===== config.mk =====
export PLATFORM = ihp-sg13g2
export DESIGN_NAME = free_list
export DESIGN_NICKNAME = d
export VERILOG_FILES = /design/src/rtl/rv32i_types.sv /design/src/rtl/free_list.sv
export SDC_FILE = /design/constraint.sdc
export NUM_CORES = 1
export LEC_CHECK = 0
export ABC_AREA = 1
export ABC_CLOCK_PERIOD_IN_PS = 1270
export CAP_MARGIN = 0
export CORE_ASPECT_RATIO = 0.6
export CORE_MARGIN = 30
export CORE_UTILIZATION = 55
export DETAILED_ROUTE_END_ITERATION = 8
export DONT_BUFFER_PORTS = 1
export GPL_ROUTABILITY_DRIVEN = 0
export GPL_TIMING_DRIVEN = 1
export PLACE_DENSITY = 0.76
export SLEW_MARGIN = 20
export SYNTH_ARGS = -nofsm -noshare
export SYNTH_HDL_FRONTEND = slang
export SYNTH_SLANG_ARGS = --single-unit
export TNS_END_PERCENT = 30

===== constraint.sdc =====
create_clock -name clk -period 1.27 [get_ports clk]
set_input_delay 0.254 -clock clk [delete_from_list [all_inputs] [get_ports clk]]
set_output_delay 0.254 -clock clk [all_outputs]
set_load 0.02 [all_outputs]

===== src/rtl/rv32i_types.sv =====
// Shared sizing for the rename free list: physical/architectural register counts and pointer widths.
package rv32i_types;
    localparam int PR_NUM   = 64;
    localparam int RRF_NUM  = 32;
    localparam int PR_WIDTH = $clog2(PR_NUM);
    localparam int FL_DEPTH = PR_NUM - RRF_NUM;
    localparam int PTR_W    = $clog2(FL_DEPTH) + 1;

    typedef logic [PR_WIDTH-1:0] pr_t;
    typedef logic [PTR_W-1:0]    fl_ptr_t;
endpackage


===== src/rtl/free_list.sv =====
// Circular free list of physical register indices with speculative head and committed-head rewind.
// Optional double-free tracking is compiled in with `define FREELIST_CHECK_EN.
module free_list
    import rv32i_types::*;
(
    input  logic                clk,
    input  logic                rst,
    input  logic                alloc_req,
    output logic [PR_WIDTH-1:0] alloc_pd,
    output logic                alloc_valid,
    input  logic                commit_alloc,
    input  logic                free_we,
    input  logic [PR_WIDTH-1:0] free_pd,
    input  logic                flush,
    output logic [PTR_W-1:0]    free_count,
    output logic                dbl_free_err
);
    localparam int IDX_W = PTR_W - 1;

    pr_t     mem_q [FL_DEPTH];
    fl_ptr_t head_q, head_d;
    fl_ptr_t tail_q, tail_d;
    fl_ptr_t cmt_head_q, cmt_head_d;
    fl_ptr_t rewind_ptr;
    logic    empty, full, pop, push, dbl_hit;

    assign empty       = (head_q == tail_q);
    assign full        = (head_q[PTR_W-1] != tail_q[PTR_W-1]) &&
                         (head_q[IDX_W-1:0] == tail_q[IDX_W-1:0]);
    assign alloc_pd    = mem_q[head_q[IDX_W-1:0]];
    assign alloc_valid = !empty;
    assign free_count  = tail_q - head_q;
    assign pop         = alloc_req && !empty && !flush;
    assign push        = free_we && !full && !dbl_hit;
    // A same-cycle commit retires the oldest speculative entry before the rewind.
    assign rewind_ptr  = cmt_head_q + PTR_W'(commit_alloc);

    always_comb begin
        head_d     = head_q;
        tail_d     = tail_q;
        cmt_head_d = rewind_ptr;
        if (flush)
            head_d = rewind_ptr;
        else if (pop)
            head_d = head_q + PTR_W'(1);
        if (push)
            tail_d = tail_q + PTR_W'(1);
    end

    always_ff @(posedge clk) begin
        if (rst) begin
            head_q     <= '0;
            cmt_head_q <= '0;
            tail_q     <= PTR_W'(FL_DEPTH);
        end else begin
            head_q     <= head_d;
            cmt_head_q <= cmt_head_d;
            tail_q     <= tail_d;
        end
    end

    always_ff @(posedge clk) begin
        if (rst) begin
            for (int i = 0; i < FL_DEPTH; i++)
                mem_q[i] <= PR_WIDTH'(RRF_NUM + i);
        end else if (push) begin
            mem_q[tail_q[IDX_W-1:0]] <= free_pd;
        end
    end

`ifdef FREELIST_CHECK_EN
    logic [PR_NUM-1:0] in_list_q, in_list_d;
    fl_ptr_t           rewind_cnt;
    logic [IDX_W-1:0]  rewind_slot;
    logic              dbl_err_q;

    assign dbl_hit    = free_we && in_list_q[free_pd];
    assign rewind_cnt = head_q - rewind_ptr;

    always_comb begin
        in_list_d   = in_list_q;
        rewind_slot = '0;
        if (pop)
            in_list_d[alloc_pd] = 1'b0;
        // Speculatively popped slots that the flush hands back become free again.
        if (flush) begin
            for (int i = 0; i < FL_DEPTH; i++) begin
                rewind_slot = rewind_ptr[IDX_W-1:0] + IDX_W'(i);
                if (PTR_W'(i) < rewind_cnt)
                    in_list_d[mem_q[rewind_slot]] = 1'b1;
            end
        end
        if (push)
            in_list_d[free_pd] = 1'b1;
    end

    always_ff @(posedge clk) begin
        if (rst) begin
            in_list_q <= {{FL_DEPTH{1'b1}}, {RRF_NUM{1'b0}}};
            dbl_err_q <= 1'b0;
        end else begin
            in_list_q <= in_list_d;
            if (dbl_hit)
                dbl_err_q <= 1'b1;
        end
    end

    assign dbl_free_err = dbl_err_q;
`else
    assign dbl_hit      = 1'b0;
    assign dbl_free_err = 1'b0;
`endif

    a_no_push_when_full: assert property (@(posedge clk) disable iff (rst) !(free_we && full));

endmodule


# Yosys cells after proc, flatten, opt, wreduce, memory -nomap -nowiden

Memory sizes are Yosys's and may differ from the RTL's. A register that Yosys moved wholly into a read port is not among the register bits.
Cells that the tools add are included.

Register bits after elaboration: 18
Memory bits (writable): 192
Output and inout bits: 14
Memories: 1

Add/subtract/negate cells: 4
Equality and inequality tests: 3
Muxes and demuxes: 12
Reduce and logical (&&, ||, !) cells: 9

Memory list:

| memory | words | bits a word | read ports | clocked after Yosys merged registers in | write ports | RTL line        | source |
|---|---|---|---|---|---|---|---|
| mem_q  | 32    | 6           | 1          | 1                                       | 32          | free_list.sv:20 | `pr_t mem_q [FL_DEPTH];` |

Operators by type and width:

| operator                                    | number |
|---|---|
| 2-to-1 mux 6 bit                            | 3 |
| 2-to-1 mux 5 bit                            | 3 |
| adder 6 x 1 -> 6 bit, second input constant | 2 |
| adder 6 x 1 -> 6 bit                        | 1 |
| equality test 6 bit                         | 1 |
| 2-to-1 mux 1 bit                            | 6 |
| OR reduction 6 bit                          | 1 |
| subtractor 6 bit                            | 1 |
| equality test 5 bit                         | 1 |
| logical AND 1 bit                           | 4 |
| logical NOT 1 bit                           | 3 |
| nonzero test 2 bit                          | 1 |
| inequality test 1 bit                       | 1 |

# Longest topological paths before layout

Gate-level depths: netlist of run 1.

Word-level depth: 9
Gate-level depth with buffers: 12

# Least setup slack after synthesis of run 1

Ideal clock, no wire load.

Path type: register to output
Start: reg (tool-made name)
End: out alloc_pd[3]
Arrival: 1.101 ns
Path slack: -0.085 ns
Stages on the path, launching flop included: 9
Buffers on the path: 3
Cells stage by stage: dfrbpq_1 -> buf_1 -> buf_1 -> buf_1 -> a21o_1 -> a21oi_1 -> o21ai_1 -> nand3_1 -> a22oi_1

RTL lines:

| item          | RTL line       | source |
|---|---|---|
| end, declared | free_list.sv:9 | `output logic [PR_WIDTH-1:0] alloc_pd,` |

==> results of run 1 <==
path summary, 6_finish.rpt:
check,from,to,cells past startpoint
max,register,alloc_pd[5],10
min,rst,cmt_head_q[1],1
max reg2reg,head_q[1],mem_q[17][4],13
min reg2reg,mem_q[15][4],mem_q[15][4],2
sequential cells by signal (all words and copies together) (netlist names), named ones only:
register	count
head_q	6
mem_q	192
cmt_head_q	6
tail_q	6
metrics by stage:
step | utilization | instance area (µm²)
2_1_floorplan | - | 22540
3_3_place_gp | 0.6520 | 24180
3_5_place_dp | 0.6522 | 24180
4_1_cts | 0.7231 | 26810
5_1_grt | 0.7463 | 27670
6_report | 0.7463 | 27670
power by group through the flow:
stage	clock network, W	logic [W]	registers [W]
2_1_floorplan	0	0.000915	0.00886
3_3_place_gp	0	0.00152	0.00887
3_5_place_dp	0	0.00156	0.00888
4_1_cts	0.00545	0.00176	0.00881
5_1_grt	0.00568	0.00207	0.00882
6_report	0.00545	0.00195	0.00882
kinds of logic after synthesis:
group,synth area share
DFF,0.5034
other,0.0006938
xor gates and xnor gates,0.01110
and+or+nand+nor,0.2865
muxes,0.001734
buffers and inverters,0.07059
AOI/OAI and AO/OA,0.1260
per-layer routing:
layer | part of all wire | wire [µm]
Metal4 | 0.050 | 2635
Metal2 | 0.47 | 24600
Metal3 | 0.48 | 25010
Metal5 | 0.0017 | 89
cells in the mapped netlist:
library cell / count / share of area
sg13g2_tiehi: 1 / 0.00035
sg13g2_nor2b_2: 1 / 0.00061
sg13g2_nand2_2: 8 / 0.0042
sg13g2_nand2b_1: 20 / 0.0087
sg13g2_nor3_1: 96 / 0.042
sg13g2_buf_4: 3 / 0.0021
sg13g2_nand3b_1: 4 / 0.0024
sg13g2_a21oi_2: 7 / 0.0049
sg13g2_nor2b_1: 77 / 0.033
sg13g2_a21o_1: 20 / 0.012
sg13g2_xnor2_1: 10 / 0.0069
sg13g2_nor3_2: 21 / 0.016
sg13g2_a22oi_1: 12 / 0.0062
sg13g2_dfrbpq_1: 215 / 0.50
sg13g2_o21ai_1: 107 / 0.046
sg13g2_nor2_1: 58 / 0.020
sg13g2_tielo: 1 / 0.00035
sg13g2_nor2_2: 4 / 0.0021
sg13g2_buf_1: 84 / 0.029
sg13g2_nand3_1: 125 / 0.054
sg13g2_buf_8: 5 / 0.0056
sg13g2_nand2_1: 285 / 0.099
sg13g2_buf_2: 10 / 0.0043
sg13g2_inv_1: 113 / 0.029
sg13g2_and2_1: 9 / 0.0039
sg13g2_a21oi_1: 130 / 0.056
sg13g2_xor2_1: 6 / 0.0042
sg13g2_mux2_1: 2 / 0.0017
final cells by class:
type,count,area share
clock buffers,33,0.05016
clock inverters,1,0.0001967
inverters,113,0.02269
multi-input cells,1002,0.3508
flip-flops and latches,215,0.3809
tie cells,216,0.05665
repair buffers,284,0.1386
repair_timing:
item / 4_1_cts / 5_1_grt
setup buffers: 34 / 18
pin swaps: 40 / 48
gates resized for setup: 172 / 129
setup endpoints to repair: 215 / 221
==> results, run 1 <==
- The fmax is 0.5525 GHz.
- The repair_antennas step left the layout with diodes totalling 0.
- In this design, the stage delay of the slowest critical-path cell is 0.21 ns.
- 26 I/O pins were placed.
- For this run, the total global-route usage over all layers was measured as 0.09821.
- In this run the power spent charging and discharging nets is 0.003144 W.
- The slowest cell on the critical path is sg13g2_dfrbpq_2.
- Setup repair after global routing could not meet its margin everywhere.
- In this run the tightest slew margin relative to its limit is 0.8713.
- Detailed placement finished with a half-perimeter wire length of 36.99 mm.
- The pin count of the biggest net entering global routing is 93.
- After synthesis the netlist holds a flip-flop and latch count of 215.
- The library cells used most frequently in the layout, excluding fill and tap cells, are 215 x sg13g2_tiehi, 210 x sg13g2_dfrbpq_1, 185 x sg13g2_nand2_1.
- The total detailed-routing wirelength is 52.33 mm.
- The sequential cell area in the final layout is 0.01054 mm².
- The number of tap cells inserted is 0.
- The H-tree generated during clock tree synthesis spans 2 levels.
- The root buffer cell is sg13g2_buf_8.
- The total count of hold-check failures in the final report was 0.
- The overall power is 0.01621 W.
- The share of total power dissipated in sequential elements is 0.544.
- After filler insertion, the fill cell instance count of the layout stands at 1522.
- The buffer levels on the longest clock path is 3.
- The number of buffers added by the clock tree synthesis step is 32.
- The kind of cell adding the most delay to the critical path is buffers and inverters.
- The gate count of the mapped netlist is 1434.
- The final critical path time including I/O delays and setup is 1.810 ns.
- The worst setup path is captured at an output port.
- The count of routing violations after the opening detailed-route iteration is 647.
- In the global route stage, Metal3 resource usage came out at 0.1773.
- Of the total power, the share spent switching nets is 0.1939.
- The number of buffer cells added on primary ports is 0.
- The floorplan core area is 0.03708 mm².
- The endpoint required time on the critical path is 1.02 ns.
- The max-fanout violation count is 0.
- Clock-pin slew was measured on the worst setup and hold paths at 0.03 ns.
- The analysis attributes to cell leakage a power of 822.2 nW.
- Of the total power, the clock network draws 0.336.
- The y dimension of the die is 211.1 µm.
- The number of antenna violations at the first check in global routing came to 0.
- The via count of the first global-routing pass is 10905.
- Power spread over the standard cell area amounts to 585.8 mW/mm².
- The final reports fail on setup timing.
- The per-instance average area after synthesis is 14.59 µm².
- The number of hold buffers added after CTS is 0.
- For this run, the number of Yosys warnings is 1.
- The number of setup violations in the final report is 218.
- Metal2 is the most crowded layer.
- For this run, global-route usage on Metal4 was measured as 0.002324.
- The pre-CTS worst setup slack is -0.2948 ns.
- TritonCTS built the clock tree.
- The critical setup path kind is register to output port.
- The die is 311.8 µm wide.
- For the pin with the worst max-slew slack, the measured transition is 0.3227 ns.
- Summing all multi-input logic gate instances after layout gives 0.009707 mm².
- The post-detailed-route DRC marker count is 0.
- The number of different library cells in the post-synthesis netlist is 28.
- Before antenna repair, the detailed router went through 4 iterations.
- The first global-routing pass estimated 76.76 mm of wire.
- The library cell used most frequently in the layout, excluding fill and tap cells, is sg13g2_tiehi.
- Max-cap violations in this run came to 0.
- The portion of total power attributed to combinational logic is 0.120.
- The global route total overflow is 0.
- The net count of the finished layout is 1876.
- The starting utilization of the core area is 0.5642.
- The run finished, with violations left.
- The mapped netlist covers 0.02092 mm².
- Of the synthesized area, sequential elements account for 0.5034.
- The type of origin of the critical path is a register.
- The path class of the tightest hold or removal check is primary input to register.
- The critical path contains buffers and inverters numbering 4 combined.
- Across all register-to-register paths, the minimum setup slack is -0.39 ns.
- IR analysis of the VDD net gives a maximum drop of 16760 µV.
- The final clock period utilization by the worst path is 1.425.
- After detailed routing, the number of vias per cell comes to 5.942.
- The average wire per cell in the routed design is 28.07 µm.
- The finished layout holds 1864 standard cells, fillers aside.
- The growth of design area from synthesis to finish is 32.27%.
- The worst clock skew is 0.01266 ns.
- The largest driver fanout on the critical path is 7.
- Counting tap cells, the placed design contains a total of 1781 instances.
- The internal power of the cells totals 0.01307 W.
- The row count is 39.
- The overall die area is 0.06581 mm².
- The data arrival time of the critical path is 1.56 ns.
- The post-route worst setup slack is -0.5400 ns.
- In the global route stage, Metal2 resource usage came out at 0.2169.
- The setup TNS is -58.84 ns.
- The clock net in this run drives a total of 215 sinks.
- The clock insertion delay at the later pin of the skew report is 0.30 ns.
- In the final layout, the share of cells above drive strength 1 is 0.2318.
- Walking the worst path, the cells encountered are buf_4 -> buf_8 -> buf_1 -> a21oi_2 -> o21ai_1 -> nand3_1 -> nand3_1 -> and2_1 -> a22oi_1 -> buf_8.
- Final hold analysis gives a worst-case slack of 0.05249 ns.
- The final route contains 11075 vias.
- The max-slew violation total from the final report is 0.
- The detail route stage leaves a number of antenna-violating nets equal to 0.
Note: power is estimated with default switching activity, not from simulation.
==> inputs of run 2 (changes only) <==
--- a/config.mk
+++ b/config.mk
@@ -11,12 +11,12 @@
 export CORE_ASPECT_RATIO = 0.6
 export CORE_MARGIN = 30
 export CORE_UTILIZATION = 55
+export CTS_BUF_LIST = sg13g2_buf_4 sg13g2_buf_8
 export DETAILED_ROUTE_END_ITERATION = 8
 export DONT_BUFFER_PORTS = 1
 export GPL_ROUTABILITY_DRIVEN = 0
 export GPL_TIMING_DRIVEN = 1
 export PLACE_DENSITY = 0.76
-export SLEW_MARGIN = 20
 export SYNTH_ARGS = -nofsm -noshare
 export SYNTH_HDL_FRONTEND = slang
 export SYNTH_SLANG_ARGS = --single-unit
==> results, run 2 (synthesis results as in run 1) <==
- The endpoint required time on the critical path was 1.02 ns (about the same).
- The switching power is 0.002867 W (was 0.003144 W).
- The fmax came to 0.5590 GHz (was 0.5525 GHz).
- The via count normalized by instance count is 5.887 (was 5.942).
- The worst-case headroom to the max-slew limit was 0.8735 (was 0.8713).
- Run status: finished, violations left (unchanged).
- The total of max-cap violations is 0 (unchanged).
- The y dimension of the die is 211.1 µm (unchanged).
- The max-slew violation total from the final report is 0 (unchanged).
- The number of hold buffers added after CTS came to 0 (unchanged).
- The max-fanout violation count was 0 (unchanged).
- The kind of end point of the critical path is an output port (unchanged).
- The overall die area is 0.06581 mm² (unchanged).
- The post-route worst setup slack came to -0.5191 ns (was -0.5400 ns).
- The clock insertion delay at the later pin of the skew report was 0.27 ns (was 0.30 ns).
- The switching power share of the total is 0.1996 (was 0.1939).
- The sequential cell area in the final layout is 0.01054 mm² (about the same).
- The total vias in the final route is 10961 (was 11075).
- The H-tree depth is 2 (unchanged).
- The number of nets in the final layout is 1874 (was 1876).
- The final critical path time including I/O delays and setup is 1.789 ns (was 1.810 ns).
- The pre-CTS worst setup slack is -0.2948 ns (unchanged).
- The portion of total power attributed to combinational logic is 0.135 (was 0.120).
- The area of combinational cells with multiple inputs is 0.009651 mm² (was 0.009707 mm²).
- The pin count of the biggest net entering global routing is 93 (unchanged).
- The total detailed-routing wirelength was 51.23 mm (was 52.33 mm).
- The number of buffers added by the clock tree synthesis step came to 32 (unchanged).
- The total count of hold-check failures in the final report is 0 (unchanged).
- The total of fill cells in the finished design is 1636 (was 1522).
- The number of clock sinks was 215 (unchanged).
- The fraction of final layout cells with drive strength greater than 1 came to 0.2180 (was 0.2318).
- The total global-route track usage is 0.09714 (was 0.09821).
- The number of cells traversed by the worst register-to-register path is 14 (was 13).
- The startpoint of the lowest-slack register-to-register path is head_q[1] (unchanged).
- The number of nets still failing antenna checks after routing is 0 (unchanged).
- The critical setup path kind was register to output port (unchanged).
- The maximum vdd ir drop was 29890 µV (was 16760 µV).
- The hold-critical path depth came to 2 (was 1).
- The worst min-delay path class is primary input to register (unchanged).
- The part of the total power dissipated in sequential elements was 0.613 (was 0.544).
- The root buffer cell is sg13g2_buf_8 (unchanged).
- Unrepaired setup endpoints after global routing: true (unchanged).
- The design internal power is 0.01149 W (was 0.01307 W).
- The core utilization of the finished layout is 0.7251 (was 0.7463).
- The data arrival time of the critical path came to 1.54 ns (was 1.56 ns).
- The overall power is 0.01436 W (was 0.01621 W).
- The proportion of power drawn by the clock network came to 0.253 (was 0.336).
- The via count of the first global-routing pass is 10868 (was 10905).
- The floorplan core area was 0.03708 mm² (unchanged).
- The most common cell after layout, fill and taps aside was sg13g2_tiehi (unchanged).
- The number of top-level pins came to 26 (unchanged).
- The average wire per cell in the routed design is 27.51 µm (was 28.07 µm).
- Violated checks: setup timing (unchanged).
- The number of flip-flops under the largest register name came to 192 (unchanged).
- The clock-pin slew on the worst setup and hold paths is 0.04 ns (was 0.03 ns).
- The number of detailed-route iterations in the first pass was 5 (was 4).
- The starting utilization of the core area is 0.5642 (unchanged).
- The power per cell area is 534.1 mW/mm² (was 585.8 mW/mm²).
- The TritonCTS clock tree was done (unchanged).
- The final clock period utilization by the worst path is 1.409 (was 1.425).
- The worst clock skew is 0.01142 ns (was 0.01266 ns).
- The number of setup violations in the final report is 215 (was 218).
- The leakage power summed over all cells is 836.3 nW (was 822.2 nW).
- The number of antenna violations at the first check in global routing is 0 (unchanged).
- The buffer levels on the longest clock path was 3 (unchanged).
- The worst hold path startpoint is free_pd[1] (was rst).
- Most frequent cells in the layout: 215 x sg13g2_tiehi, 209 x sg13g2_dfrbpq_1, 195 x sg13g2_nand2_1 (was 215 x sg13g2_tiehi, 210 x sg13g2_dfrbpq_1, 185 x sg13g2_nand2_1).
- The type of origin of the critical path is a register (unchanged).
- The minimum hold slack is 0.08962 ns (was 0.05249 ns).
- The diode insertion count for antenna repair is 0 (unchanged).
- The wire length of the first global-routing pass is 75.74 mm (was 76.76 mm).
- The row count was 39 (unchanged).
- The post-detailed-route DRC marker count is 0 (unchanged).
- The growth of design area from synthesis to finish is 28.51% (was 32.27%).
- The largest driver fanout on the critical path is 8 (was 7).
- The register with the highest flop count is mem_q (unchanged).
- The actual transition at the worst max-transition pin is 0.3171 ns (was 0.3227 ns).
- The count of routing violations after the opening detailed-route iteration is 624 (was 647).
- The global route total overflow is 0 (unchanged).
- The half-perimeter wire length after detailed placement came to 36.99 mm (unchanged).
- The number of tap cells inserted is 0 (unchanged).
- The chip width is 311.8 µm (unchanged).
- The number of buffer cells added on primary ports is 0 (unchanged).
## run 2: changes by cell type in the layout (fill, tap and decap cells not counted), moves of 2 or more
cell / before / now
sg13g2_nor3_2: 43 / 48
sg13g2_nor2_2: 45 / 39
sg13g2_nand2_2: 108 / 98
sg13g2_buf_8: 83 / 105
sg13g2_buf_16: 35 / 7
sg13g2_nand2_1: 185 / 195
sg13g2_a21oi_2: 30 / 25
sg13g2_buf_2: 57 / 54
sg13g2_buf_1: 124 / 132
sg13g2_nor2b_1: 74 / 76
sg13g2_a21oi_1: 107 / 112
sg13g2_nor2_1: 17 / 23
sg13g2_nor3_1: 74 / 69
sg13g2_nor2b_2: 4 / 2
## run 2: per-stage QoR
step / area (µm²) / setup TNS (ns) / instances
5_1_grt: 26890 / -57.33 / 1862
4_1_cts: 26260 / -29.84 / 1848
3_3_place_gp: 24180 / -13.78 / 1780
2_1_floorplan: 22540 / -0.3635 / 1648
6_report: 26890 / -40.48 / 1862
3_5_place_dp: 24180 / -22.75 / 1781
## run 2: layout make-up
type / instances / share of cell area
clock buffers: 33 / 0.02895
flip-flops and latches: 215 / 0.3922
repair buffers: 282 / 0.1380
clock inverters: 1 / 0.0002025
multi-input cells: 1002 / 0.3590
tie cells: 216 / 0.05831
inverters: 113 / 0.02342
## run 2: per-layer routing
| metal | vias up | global-route usage | routed length, µm | part of all wire |
|---|---|---|---|---|
| Metal5 | - | 0.0006192 | 70 | 0.0014 |
| Metal4 | 5 | 0.003228 | 2840 | 0.055 |
| Metal3 | 440 | 0.1748 | 24710 | 0.48 |
| Metal2 | 4993 | 0.2135 | 23600 | 0.46 |
| Metal1 | 5523 | - | - | - |
## run 2: final timing paths
kind | endpoint | slack [ns]
worst min-delay path | mem_q[21][1] | 0.09
worst min register to register | mem_q[23][3] | 0.29
worst max register to register | mem_q[29][1] | -0.27
worst max-delay path | alloc_pd[3] | -0.52
## run 2: repair_timing
item | CTS | global route
pin swaps | 39 | 45
gates resized for setup | 167 | 103
setup buffers | 34 | 15
gates cloned | 0 | 0
setup endpoints to repair | 215 | 221
## run 2: power groups by stage
stage / logic, W / clock network [W] / registers [W]
2_1_floorplan: 0.000915 / 0 / 0.00886
3_3_place_gp: 0.00152 / 0 / 0.00887
3_5_place_dp: 0.00156 / 0 / 0.00888
4_1_cts: 0.00178 / 0.00361 / 0.00880
5_1_grt: 0.00206 / 0.00384 / 0.00880
6_report: 0.00193 / 0.00363 / 0.00880
## run 2: critical path, stage by stage (launching register included)
cell,delay (ns)
sg13g2_dfrbpq_2,0.22
sg13g2_buf_8,0.10
sg13g2_buf_16,0.08
sg13g2_buf_16,0.07
sg13g2_a21oi_2,0.06
sg13g2_o21ai_1,0.08
sg13g2_nand3_1,0.08
sg13g2_nand3_1,0.16
sg13g2_and2_1,0.12
sg13g2_a22oi_1,0.16
sg13g2_buf_8,0.13
==> inputs of run 3 (changes only) <==
--- a/config.mk
+++ b/config.mk
@@ -8,7 +8,6 @@
 export ABC_AREA = 1
 export ABC_CLOCK_PERIOD_IN_PS = 1270
 export CAP_MARGIN = 0
-export CORE_ASPECT_RATIO = 0.6
 export CORE_MARGIN = 30
 export CORE_UTILIZATION = 55
 export CTS_BUF_LIST = sg13g2_buf_4 sg13g2_buf_8
@@ -17,6 +16,7 @@
 export GPL_ROUTABILITY_DRIVEN = 0
 export GPL_TIMING_DRIVEN = 1
 export PLACE_DENSITY = 0.76
+export REMOVE_ABC_BUFFERS = 1
 export SYNTH_ARGS = -nofsm -noshare
 export SYNTH_HDL_FRONTEND = slang
 export SYNTH_SLANG_ARGS = --single-unit
==> results, run 3 (synthesis results as in run 1) <==
- The floorplan core area came to 0.03748 mm² (was 0.03708 mm²).
- The root buffer cell is sg13g2_buf_8 (unchanged).
- The starting utilization of the core area is 0.5583 (was 0.5642).
- The total global-route track usage is 0.09773 (was 0.09714).
- The maximum vdd ir drop is 8761 µV (was 29890 µV).
- The worst min-delay path class is primary input to register (unchanged).
- The reg-to-reg critical path endpoint is mem_q[12][3] (was mem_q[29][1]).
- The count of non-filler cells in the finished layout is 1857 (was 1862).
- The overall die area came to 0.06504 mm² (was 0.06581 mm²).
- The total of max-cap violations is 0 (unchanged).
- The fmax is 0.5429 GHz (was 0.5590 GHz).
- The number of nets still failing antenna checks after routing is 0 (unchanged).
- The clock-pin slew on the worst setup and hold paths is 0.04 ns (about the same).
- The half-perimeter wire length after detailed placement is 36.19 mm (was 36.99 mm).
- The kind of end point of the critical path is an output port (unchanged).
- The kind of cell adding the most delay to the critical path was compound AO/OA/AOI/OAI gates (was buffers and inverters).
- The max-slew violation total from the final report was 0 (unchanged).
- The final clock period utilization by the worst path is 1.450 (was 1.409).
- The actual transition at the worst max-transition pin is 0.3584 ns (was 0.3171 ns).
- The average wire per cell in the routed design is 26.87 µm (was 27.51 µm).
- The number of flip-flops under the largest register name is 192 (unchanged).
- The data arrival time of the critical path is 1.59 ns (was 1.54 ns).
- The post-route worst setup slack is -0.5719 ns (was -0.5191 ns).
- Unrepaired setup endpoints after global routing: true (unchanged).
- Violated checks: setup timing (unchanged).
- The worst-case register-to-register setup slack was -0.23 ns (was -0.27 ns).
- The global route total overflow was 0 (unchanged).
- The fraction of final layout cells with drive strength greater than 1 is 0.2305 (was 0.2180).
- The via count of the first global-routing pass came to 10854 (was 10868).
- The largest driver fanout on the critical path came to 7 (was 8).
- The row count was 51 (was 39).
- The final critical path time including I/O delays and setup was 1.842 ns (was 1.789 ns).
- The proportion of power drawn by the clock network came to 0.253 (about the same).
- The leakage power summed over all cells is 842.8 nW (was 836.3 nW).
- The number of setup violations in the final report is 215 (unchanged).
- The worst-case headroom to the max-slew limit is 0.8570 (was 0.8735).
- The most prevalent standard cell on the critical path is sg13g2_buf_8.
- The worst clock skew came to 0.01435 ns (was 0.01142 ns).
- The design internal power is 0.01147 W (was 0.01149 W).
- The slowest cell on the critical path is sg13g2_dfrbpq_2 (unchanged).
- The growth of design area from synthesis to finish is 29.20% (was 28.51%).
- The total detailed-routing wirelength is 49.90 mm (was 51.23 mm).
- The power per cell area is 529.4 mW/mm² (was 534.1 mW/mm²).
- The number of nets in the final layout is 1869 (was 1874).
- The chip width was 255.0 µm (was 311.8 µm).
- The routed wire length on Metal4 is 3.706 mm (was 2.840 mm).
- The startpoint of the lowest-slack register-to-register path is tail_q[1] (was head_q[1]).
- The critical setup path kind is register to output port (unchanged).
- The register with the highest flop count was mem_q (unchanged).
- The y dimension of the die was 255.0 µm (was 211.1 µm).
- The max-fanout violation count is 0 (unchanged).
- The type of origin of the critical path is a register (unchanged).
- The number of clock sinks came to 215 (unchanged).
- The Metal3 routed wirelength was 20.85 mm (was 24.71 mm).
- The most common cell after layout, fill and taps aside is sg13g2_tiehi (unchanged).
- The number of top-level pins is 26 (unchanged).
- The number of buffers added by the clock tree synthesis step came to 32 (unchanged).
- The number of antenna violations at the first check in global routing was 0 (unchanged).
- The wire length of the first global-routing pass came to 74.92 mm (was 75.74 mm).
- The number of buffer cells added on primary ports is 0 (unchanged).
- The total placed cells including tap cells is 1796 (was 1781).
- The part of the total power dissipated in sequential elements is 0.615 (was 0.613).
- The number of detailed-route iterations in the first pass came to 5 (unchanged).
- The via count normalized by instance count is 5.946 (was 5.887).
- The pin count of the biggest net entering global routing is 93 (unchanged).
- Run status: finished, violations left (unchanged).
- The minimum hold slack is 0.05227 ns (was 0.08962 ns).
- The portion of total power attributed to combinational logic is 0.132 (was 0.135).
- The diode insertion count for antenna repair came to 0 (unchanged).
- Critical path cell sequence: buf_8 -> buf_16 -> buf_8 -> a21o_1 -> a21oi_2 -> o21ai_1 -> nand3_1 -> a22oi_1 -> buf_2 -> buf_8 (was buf_8 -> buf_16 -> buf_16 -> a21oi_2 -> o21ai_1 -> nand3_1 -> nand3_1 -> and2_1 -> a22oi_1 -> buf_8).
- The clock insertion delay at the later pin of the skew report is 0.28 ns (was 0.27 ns).
- The number of cells traversed by the worst register-to-register path is 12 (was 14).
- The number of hold buffers added after CTS was 0 (unchanged).
- The switching power share of the total is 0.1981 (was 0.1996).
- The H-tree depth came to 2 (unchanged).
- The buffer levels on the longest clock path is 3 (unchanged).
- The number of tap cells inserted is 0 (unchanged).
- The switching power is 0.002835 W (was 0.002867 W).
- The post-detailed-route DRC marker count is 0 (unchanged).
- The count of routing violations after the opening detailed-route iteration is 920 (was 624).
- The endpoint required time on the critical path is 1.02 ns (about the same).
- The total vias in the final route is 11042 (was 10961).
- The count of cell instances traversed by the critical path is 10 (unchanged).
- The total count of hold-check failures in the final report is 0 (unchanged).
- The post-route cell area is 0.02703 mm² (was 0.02689 mm²).
- The worst setup path endpoint is alloc_pd[3] (unchanged).
- The setup TNS is -34.56 ns (was -40.48 ns).
- The longest individual stage delay on the worst path is 0.25 ns (was 0.22 ns).
- The count of buffer and inverter cells on the critical path came to 5 (was 4).
- The TritonCTS clock tree is done (unchanged).
- Most frequent cells in the layout: 215 x sg13g2_tiehi, 207 x sg13g2_dfrbpq_1, 179 x sg13g2_nand2_1 (was 215 x sg13g2_tiehi, 209 x sg13g2_dfrbpq_1, 195 x sg13g2_nand2_1).
- The total cell area at the placement stage is 0.02446 mm² (was 0.02418 mm²).
- The wire length the detailed router placed on Metal2 came to 25.29 mm (was 23.60 mm).
[run 3: changes by cell type in the layout (fill, tap and decap cells not counted), moves of 2 or more]
| cell | change |
|---|---|
| sg13g2_nand2_1 | -16 |
| sg13g2_nand2_2 | +16 |
| sg13g2_buf_1 | -6 |
| sg13g2_buf_2 | -4 |
| sg13g2_buf_8 | +4 |
| sg13g2_nor2_1 | +4 |
| sg13g2_nor2_2 | -4 |
| sg13g2_nor3_1 | -4 |
| sg13g2_nor3_2 | +4 |
| sg13g2_dfrbpq_1 | -2 |
| sg13g2_dfrbpq_2 | +2 |
| sg13g2_nor2b_1 | -2 |
| sg13g2_nor2b_2 | +2 |
[run 3: cell type report]
| type | count | area, µm² |
|---|---|---|
| clock buffer | 33 | 778.4 |
| clock inverter | 1 | 5.443 |
| fill | 1703 | 10450 |
| inverter | 113 | 631.4 |
| multi-input combinational | 1002 | 9731 |
| sequential | 215 | 10550 |
| tie | 216 | 1568 |
| timing repair buffer | 277 | 3770 |
[run 3: power by group through the flow]
stage                     registers (W)  logic, W  clock network (W)
after global routing            0.00880   0.00203            0.00385
after CTS                       0.00880   0.00173            0.00362
after detailed placement        0.00888   0.00156                  0
final                           0.00880   0.00189            0.00362
after floorplan                 0.00892  0.000732                  0
after global placement          0.00888   0.00153                  0
[run 3: timing repair]
action                                  4_1_cts  5_1_grt
endpoints found under the setup margin      214      222
gates resized for setup                     170      136
setup buffers                                19       11
pin swaps                                    36       51
[run 3: per-stage QoR]
step                      setup WS (ns)  utilization  total power (W)
after global routing            -0.6405       0.7213          0.01468
after CTS                       -0.5264       0.6998          0.01415
after detailed placement        -0.4710       0.6528          0.01044
after global placement          -0.3027       0.6524          0.01040
final                           -0.5719       0.7213          0.01431
after floorplan                  -1.902            -         0.009653
[run 3: per-layer routing]
layer,vias up,GRT usage,share of wire
Metal4,8,0.006418,0.074
Metal3,514,0.1501,0.42
Metal5,-,0,0.0010
Metal1,5513,-,-
Metal2,5007,0.2449,0.51
[run 3: worst min-delay path by stage]
stage          cells past startpoint         start  slack (ns)             to
2_1_floorplan                      2  mem_q[19][3]        0.26   mem_q[19][3]
3_3_place_gp                       2  mem_q[23][5]        0.28   mem_q[23][5]
3_5_place_dp                       2  mem_q[23][5]        0.28   mem_q[23][5]
4_1_cts                            2    free_pd[2]        0.08   mem_q[16][2]
5_1_grt                            2    free_pd[5]        0.07   mem_q[19][5]
6_report                           1           rst        0.05  cmt_head_q[1]
